### src/rtl/simon_pkg.sv
// simon_pkg: shared modes, LED encodings, sizes and pattern helpers for the SIMON game.
package simon_pkg;
    localparam int MEM_DEPTH = 64;
    localparam int PATTERN_W = 4;
    localparam int IDX_W     = 6;

    localparam logic [IDX_W:0]   CNT_ONE  = (IDX_W+1)'(1);
    localparam logic [IDX_W:0]   CNT_FULL = (IDX_W+1)'(MEM_DEPTH);
    localparam logic [IDX_W-1:0] IDX_ONE  = IDX_W'(1);

    typedef enum logic [1:0] {
        M_INPUT,
        M_PLAYBACK,
        M_REPEAT,
        M_DONE
    } mode_e;

    localparam logic [2:0] LED_INPUT    = 3'b001;
    localparam logic [2:0] LED_PLAYBACK = 3'b010;
    localparam logic [2:0] LED_REPEAT   = 3'b100;
    localparam logic [2:0] LED_DONE     = 3'b111;

    function automatic logic [2:0] mode_led(input mode_e m);
        return m == M_INPUT    ? LED_INPUT    :
               m == M_PLAYBACK ? LED_PLAYBACK :
               m == M_REPEAT   ? LED_REPEAT   : LED_DONE;
    endfunction

    function automatic logic is_onehot(input logic [PATTERN_W-1:0] p);
        return p != '0 && (p & (p - PATTERN_W'(1))) == '0;
    endfunction
endpackage

### src/rtl/simon_mem.sv
// simon_mem: 64x4 sequence store, synchronous write and asynchronous read.
module simon_mem
    import simon_pkg::*;
(
    input  logic                 clk_i,
    input  logic                 we_i,
    input  logic [IDX_W-1:0]     waddr_i,
    input  logic [PATTERN_W-1:0] wdata_i,
    input  logic [IDX_W-1:0]     raddr_i,
    output logic [PATTERN_W-1:0] rdata_o
);
    logic [PATTERN_W-1:0] mem_q [MEM_DEPTH];

    always_ff @(posedge clk_i) begin
        if (we_i) mem_q[waddr_i] <= wdata_i;
    end

    assign rdata_o = mem_q[raddr_i];
endmodule

### src/rtl/simon.sv
// simon: memory-game controller (input, playback, repeat, done) with counters and comparator.
// Define SIMON_LEVEL_EN to enforce one-hot patterns at the easy level.
module simon
    import simon_pkg::*;
(
    input  logic                 pclk,
    input  logic                 rst,
    input  logic                 level,
    input  logic [PATTERN_W-1:0] pattern,
    output logic [PATTERN_W-1:0] pattern_leds,
    output logic [2:0]           mode_leds
);
    mode_e                mode_q, mode_d;
    logic [IDX_W:0]       count_q, count_d;
    logic [IDX_W-1:0]     idx_q, idx_d;
    logic [PATTERN_W-1:0] rd_data;
    logic                 legal, last, we;

`ifdef SIMON_LEVEL_EN
    logic level_q;
    always_ff @(posedge pclk) begin
        if (!rst) level_q <= level;
    end
    assign legal = level_q || is_onehot(pattern);
`else
    logic unused_level;
    assign unused_level = level;
    assign legal = 1'b1;
`endif

    simon_mem u_mem (
        .clk_i   (pclk),
        .we_i    (we),
        .waddr_i (count_q[IDX_W-1:0]),
        .wdata_i (pattern),
        .raddr_i (idx_q),
        .rdata_o (rd_data)
    );

    // count is 1..64 whenever idx is walked, so count-1 never underflows here
    assign last = {1'b0, idx_q} == count_q - CNT_ONE;

    always_comb begin
        mode_d  = mode_q;
        count_d = count_q;
        idx_d   = idx_q;
        we      = 1'b0;
        case (mode_q)
            M_INPUT: begin
                if (legal) begin
                    we      = 1'b1;
                    count_d = count_q + CNT_ONE;
                    idx_d   = '0;
                    mode_d  = M_PLAYBACK;
                end
            end
            M_PLAYBACK: begin
                idx_d  = last ? '0 : idx_q + IDX_ONE;
                mode_d = last ? M_REPEAT : M_PLAYBACK;
            end
            M_REPEAT: begin
                if (pattern != rd_data) begin
                    idx_d  = '0;
                    mode_d = M_DONE;
                end else if (last) begin
                    idx_d  = '0;
                    mode_d = count_q == CNT_FULL ? M_DONE : M_INPUT;
                end else begin
                    idx_d = idx_q + IDX_ONE;
                end
            end
            M_DONE: idx_d = last ? '0 : idx_q + IDX_ONE;
        endcase
    end

    always_ff @(posedge pclk) begin
        if (!rst) begin
            mode_q  <= M_INPUT;
            count_q <= '0;
            idx_q   <= '0;
        end else begin
            mode_q  <= mode_d;
            count_q <= count_d;
            idx_q   <= idx_d;
        end
    end

    assign pattern_leds = (mode_q == M_PLAYBACK || mode_q == M_DONE) ? rd_data : pattern;
    assign mode_leds    = mode_led(mode_q);
endmodule

### config.mk
export PLATFORM = asap7
export DESIGN_NAME = simon
export DESIGN_NICKNAME = d
export VERILOG_FILES = /design/src/rtl/simon_pkg.sv /design/src/rtl/simon_mem.sv /design/src/rtl/simon.sv
export SDC_FILE = /design/constraint.sdc
export NUM_CORES = 1
export LEC_CHECK = 0
export ABC_CLOCK_PERIOD_IN_PS = 740
export BUFFER_PORTS_ARGS = -buffer_cell BUFx2_ASAP7_75t_R
export CORE_MARGIN = 1.5
export CORE_UTILIZATION = 25
export CORNER = TC
export DETAILED_ROUTE_END_ITERATION = 8
export PLACE_DENSITY = 0.45
export SYNTH_ARGS = -nofsm -noshare
export SYNTH_HDL_FRONTEND = slang
export SYNTH_SLANG_ARGS = --single-unit
### constraint.sdc
# times in ps, capacitances in fF
create_clock -name pclk -period 740 [get_ports pclk]
set_clock_uncertainty 15 [all_clocks]
set_input_delay 37 -clock pclk [delete_from_list [all_inputs] [get_ports pclk]]
set_output_delay 37 -clock pclk [all_outputs]
set_load 1 [all_outputs]
==> results.md, run 1 <==
* Int Power at 677.5 µW
* Largest net degree at the start of global routing at 140
* DIE WIDTH at just over 30 µm
* Max H-tree Level at 1
* DP Wirelength at 2825 µm
* Yosys warnings at 1
* CP max stage cell: OA211x2
* IO Pins at 14
* Port Buffers at 12
* Yosys reg bits at 271
* M3 wire length at 2102 µm
* Via count at between 10000 and 15000
* CTS Buf Count at 17
* RSZ-0062 raised after global routing: no
* Register area at 79.07 µm²
* Worst-Margin Slew at ~320 ps
* First-pass GRT wire length at approximately 6700 µm
* Antenna cell count at 0
* Post-Syn Area at roughly 190 µm²
* Final hold vios at 0
* Syn Inst Count at about 1500
* Area grow syn2layout at 3.718%
* Row count at between 100 and 150
* Combinational power share at between 10% and 20%
* Wire per inst at 2.702 µm
* Syn nets at roughly 1500
* Iter 0 DRT Violations at between 200 and 250
* Height of the die at between 30 and 40 µm
* Drt via density at about 7.4
* Mean post-synth cell area at roughly 0.13 µm²
* Sw Share at 23.97%
* Routed WL at roughly 4600 µm
* CTS tree: built
* WL M4 at ~220 µm
* Root Buffer: BUFx8
* Max-cap violations at 0
* Vias in the first global route at 10880
* Hold Crit Class: in2reg
* CP Cell Sequence: BUFx6f > OA211x2 > OR3x1 > AND3x1 > AO21x1 > AO221x1 > OR2x2 > OA21x2 > BUFx2
* Core area at ~750 µm²
* 1st-pass router iterations at 4
* Crit Path Max Fanout at 139
* Final #Nets at between 1000 and 1500
* Final TNS setup at 0 ps
* # clock sinks at roughly 270
* CTS max path bufs at 3
* P per Cell Area at about 4500 nW/µm²
* Leakage Power at around 190 nW
* Total congestion overflow at 0
* Total track usage at under 10%
* CP Launch Type: flip-flop
* Final max-slew violation count at 0
* Req. time, crit path at about 690 ps
* Post-synthesis sequential area ratio at approximately two fifths
* Post-CTS setup buffer count at 0
* Clk pwr share at between 30 and 40%
* Die area at approximately 940 µm²
* Gp weighted congestion at 0.5486
* WS Path Type: reg2out
* Maximum vdd drop at approximately 1500 µV
* Layout cell share with drive strength beyond 1 at between 20% and 30%
* Detail Route Antenna Nets at 0
* WHS at 7.514 ps
* Clock transition at the registers of the reported paths at 16 ps
* Total power at about 890 µW
* Crit share post-route at about 87%
* Fillers at roughly 3200
* Final setup vio count at 0
* Initial core utilization at 25.33%
* Crit. End Element: output pin
* Drt drc at 0
* Count of cell types in the netlist at 35
* Max Freq at roughly 1600 MHz
* Psw at 213.6 µW
* Post-layout util at 26.27%
* Slew HR at less than 1%
* Status: finished clean
* Post-layout minimum cycle time at between 600 and 700 ps
* Clock latency on the worst-skew pair at 87 ps
* Critical Path Max Stage Delay at ~110 ps
* M2 wire length at about 2200 µm
* Cells resized by post-CTS repair at 0
* Multi-input gate area at between 90 and 100 µm²
* Sequential Power Share at between 50% and 60%
* WP data arrival at 590 ps
path summary, 6_finish.rpt:
check / startpoint / end / slack (ps) / cells after the start
worst max-delay path: idx_q[0] / pattern_leds[3] / 98 / 9
worst min-delay path: pattern[1] / u_mem.mem_q[56][1] / 8 / 2
worst max register to register: idx_q[0] / idx_q[1] / 164 / 10
worst min register to register: u_mem.mem_q[10][1] / u_mem.mem_q[10][1] / 49 / 2
state kept, by name, summed over array words and instances (netlist names):
| signal | count |
|---|---|
| idx_q | 6 |
| u_mem.mem_q | 256 |
| count_q | 7 |
| mode_q | 2 |
repair_timing:
action | in CTS | in global routing
hold endpoints to repair | 26 | 0
hold buffers | 4 | 0
endpoints found under the setup margin | 0 | 0
critical path: cells and delay by family, from the launching register on:
kind / cells / cell delay (ps)
AO/OA/AOI/OAI: 4 / 190
buffers and inverters: 2 / 74
flip-flops: 1 / 75
AND/OR/NAND/NOR: 3 / 78
Yosys cell counts:
library cell | n | share of area (%)
NOR2x1 | 197 | 9.1
AND5x1 | 1 | 0.061
AO21x1 | 269 | 12
AO222x2 | 2 | 0.18
AOI22x1 | 6 | 0.46
OR2x2 | 20 | 0.92
INVx2 | 1 | 0.031
AO22x1 | 23 | 1.6
OR5x1 | 2 | 0.12
OA33x2 | 6 | 0.46
BUFx4f | 2 | 0.12
BUFx3 | 8 | 0.37
BUFx6f | 6 | 0.46
AOI221x1 | 2 | 0.21
AND3x1 | 38 | 1.7
OA211x2 | 48 | 2.9
INVx3 | 1 | 0.038
OR4x1 | 7 | 0.38
AND2x2 | 113 | 5.2
OAI21x1 | 4 | 0.25
XNOR2x1 | 3 | 0.28
AO221x1 | 10 | 0.77
AND5x2 | 1 | 0.15
AOI211x1 | 3 | 0.28
AO32x1 | 1 | 0.061
XNOR2x2 | 11 | 0.93
INVx1 | 58 | 1.3
OR3x1 | 29 | 1.3
NAND2x1 | 145 | 6.7
AND4x1 | 5 | 0.27
DFFHQNx1 | 271 | 42
XOR2x2 | 3 | 0.25
OA21x2 | 98 | 5.3
AOI21x1 | 2 | 0.12
BUFx2 | 99 | 3.8
per-layer routing:
layer,up-vias,part of all wire [%],GRT usage (%)
M5,0,1.6,0.7723
M3,408,46,11.10
M2,7167,48,14.78
M6,0,0,0
M7,-,0,0
M1,4884,-,-
M4,43,4.8,1.076
per-stage QoR:
stage,area (µm²),instances,setup WS [ps]
5_1_grt,197.3,1689,95.51
2_1_floorplan,190.2,1495,334.5
6_report,197.3,1689,98.29
3_3_place_gp,190.7,1657,198.5
4_1_cts,197.3,1689,124.8
3_5_place_dp,190.7,1657,195.7
logic make-up after synthesis:
group | share of synthesized area (%)
AO/OA/AOI/OAI | 24.95
AND/OR/NAND/NOR | 25.91
buffers and inverters | 6.147
XOR/XNOR | 1.456
flip-flops | 41.54
power groups by stage:
stage | registers (mW) | clock network [mW] | logic [mW]
final | 0.462 | 0.329 | 0.101
after global routing | 0.461 | 0.347 | 0.106
after CTS | 0.462 | 0.335 | 0.101
after detailed placement | 0.477 | 0 | 0.100
after global placement | 0.477 | 0 | 0.100
after floorplan | 0.475 | 0 | 0.0902
cells in the final DEF (no fill, tap or decap), drive strengths merged:
master    n
AND2    113
AND3     38
AND4      5
AND5      2
AO21    269
AO22     23
AO221    10
AO222     2
AO32      1
AOI21     2
AOI211    3
AOI22     6
AOI221    2
BUF      53
DFFHQN  271
INV      63
NAND2   145
NOR2    197
OA21     98
OA211    48
OA33      6
OAI21     4
OR2      20
OR3      29
OR4       7
OR5       2
XNOR2    14
XOR2      3
layout make-up:
cell class                      instances  area share, %
Clock inverter                          3         0.1256
Inverter                               60          1.360
Multi-Input combinational cell       1049          50.44
Timing Repair Buffer                   28          1.182
Tap cell                              253          3.739
Clock buffer                           25          3.082
Sequential cell                       271          40.08
(Power assumes the default switching activity.)
==> inputs of run 2 (changes only) <==
Settings changed: CELL_PAD_IN_SITES_DETAIL_PLACEMENT set to 0, CELL_PAD_IN_SITES_GLOBAL_PLACEMENT set to 2, CORE_UTILIZATION 25 to 46, PLACE_DENSITY 0.45 to 0.91.
==> run 2 against run 1 <==
Compared with the run above: core utilization grew 22 points; count of clock-buffer cells in the layout grew 32; non-clock buffer count grew 5; worst hold slack gained 1.5 ps; sequential power is essentially flat; die area shrank 42%; sequential share of layout area grew 0.15 points; critical endpoint is now pattern_leds[2].
==> results.md, run 2 (synthesis results as in run 1) <==
* Port Buffers at 12 (unchanged)
* Initial core utilization at 46.89% (+22 points)
* Crit. End Element: output pin
* CTS tree: built
* Status: finished clean
* Die area at 544.5 µm² (-42%)
* Req. time, crit path at 688 ps (about the same)
* CP Launch Point: idx_q[1]
* Max Freq at 1570 MHz (+0.73%)
* 1st-pass router iterations at 4 (unchanged)
* Drt via density at 7.841 (+5.9%)
* Worst reg-to-reg setup slack at 177 ps (+13 ps)
* Final setup vio count at 0 (unchanged)
* Iter 0 DRT Violations at 263 (+14%)
* DIE WIDTH at 23.34 µm (-24%)
* Row count at 74 (-27%)
* Drt drc at 0 (unchanged)
* Area after DPL at 187.8 µm² (-1.5%)
* IO Pins at 14 (unchanged)
* WP data arrival at 585 ps (-5 ps)
* Routed WL at 4043 µm (-11%)
* Area grow syn2layout at 3.319%
* Clock transition at the registers of the reported paths at 17 ps (about the same)
* # clock sinks at 271 (unchanged)
* Antenna cell count at 0 (unchanged)
* Root Buffer: BUFx4
* Routing usage on M4 at 2.325% (+1.2 points)
* Layout cell share with drive strength beyond 1 at 26.94% (+1.7 points)
* Slew HR at 36.18% (+35 points)
* Final TNS setup at 0 ps (unchanged)
* Grt peak-use layer: M2
* DP Wirelength at 2516 µm (-11%)
* M2 usage in global routing at 22.41% (+7.6 points)
* Post-route cell area at 196.5 µm² (-0.38%)
* Final #Nets at 1457 (+1.6%)
* Hold Crit Class: in2reg
* Final hold vios at 0 (unchanged)
* Max H-tree Level at 2 (+1)
* Biggest regs: u_mem.mem_q x256, count_q x7, idx_q x6
* Total track usage at 8.834% (+3.1 points)
* Reg2reg path depth at 10 (unchanged)
* Max FFs per register at 256 (unchanged)
* Gp weighted congestion at 0.5805 (+5.8%)
* Worst-Margin Slew at 204.2 ps (-112.7 ps)
* RSZ-0062 raised after global routing: no
* Largest Register: u_mem.mem_q
* Leakage Power at 191.3 nW (+0.97%)
* P per Cell Area at 4675 nW/µm² (+3.5%)
* Cells resized by post-CTS repair at 0 (unchanged)
* Hold Path Depth at 5 (+3)
* Commonest non-fill, non-tap cells in the layout: AO21x1 (269), DFFHQNx1 (269), NOR2x1 (197)
* Core area at 405.7 µm² (-46%)
* Max-cap violations at 0 (unchanged)
* Final max-slew violation count at 0 (unchanged)
* Vias in the first global route at 10890 (+0.055%)
* Crit Path Max Fanout at 27 (-81%)
* Largest net degree at the start of global routing at 84 (-40%)
* Clock latency on the worst-skew pair at 99 ps (+11 ps)
* Maximum vdd drop at 1671 µV (+11%)
* Post-layout minimum cycle time at 637.1 ps (-4.641 ps)
* R2r endpoint: idx_q[4]
* First-pass GRT wire length at 6060 µm (-9.0%)
* Detail Route Antenna Nets at 0 (unchanged)
* R2R Path Start: idx_q[1]
* Height of the die at 23.34 µm (-24%)
* CP Launch Type: flip-flop
* CTS Buf Count at 35 (+18)
* CTS max path bufs at 3 (unchanged)
* Wire per inst at 2.499 µm (-7.5%)
* Worst Setup EP: pattern_leds[2]
* Total congestion overflow at 0 (unchanged)
* WS Path Type: reg2out
* Via count at 12690 (+1.5%)
* Crit share post-route at 86.09% (-0.63 points)
* Grt M3 use at 16.99% (+5.9 points)
## run 2: cell types whose count changed in the layout (fill, tap and decap cells not counted), moves of 2 or more
cell | before | now
BUFx16f | 14 | 0
BUFx2 | 19 | 29
BUFx4 | 0 | 5
BUFx4f | 2 | 8
BUFx8 | 3 | 32
INVx3 | 4 | 2
## run 2: stage by stage
stage               total power [mW]  hold WS, ps  setup WS, ps  cells  util, %
global route                  0.9412        5.755         80.15   1618    48.45
detailed placement            0.5746        49.14         182.2   1554    46.31
finish                        0.9189        8.964         102.9   1618    48.45
CTS                           0.9220        4.457         104.0   1618    48.45
global placement              0.5747        49.31         183.6   1554    46.31
floorplan                     0.5648        48.03         334.5   1495        -
## run 2: layout make-up
class	instances	area (µm²)
Timing Repair Buffer	33	2.785
Inverter	60	2.683
Multi-Input combinational cell	1049	99.51
Sequential cell	271	79.07
Clock buffer	57	8.179
Tap cell	148	4.316
Fill cell	2063	209.1
## run 2: power breakdown
group          switching (mW)  leakage, nW  internal (mW)
clock                   0.156         10.6          0.202
sequential            0.00911         59.6          0.454
combinational          0.0461          121         0.0519
total                   0.211          191          0.708
## run 2: critical path, stage by stage, from the launching register on
cell and delay (ps):
DFFHQNx2 100, BUFx3 59, AND2x2 71, OA211x2 64, OR5x1 47, AND5x1 26
OR3x1 36, OR2x2 28, OA21x2 18, BUFx2 21
## run 2: worst min-delay path by stage
stage,from,end,slack (ps)
2_1_floorplan,u_mem.mem_q[10][0],u_mem.mem_q[10][0],48
3_3_place_gp,u_mem.mem_q[12][0],u_mem.mem_q[12][0],49
3_5_place_dp,u_mem.mem_q[50][0],u_mem.mem_q[50][0],49
4_1_cts,pattern[1],mode_q[0],4
5_1_grt,pattern[1],mode_q[0],6
6_report,pattern[1],mode_q[0],9
## run 2: repair_timing
item	in CTS	in global routing
setup buffers	0	0
hold endpoints to repair	16	0
hold buffers	7	0
## run 2: layer usage
metal	part of all wire (%)	wire (µm)	up-vias
M7	0	0	-
M4	9.2	371	61
M3	46	1869	649
M6	0	0	0
M5	1.5	62	0
M2	43	1739	7038
M1	-	-	4939
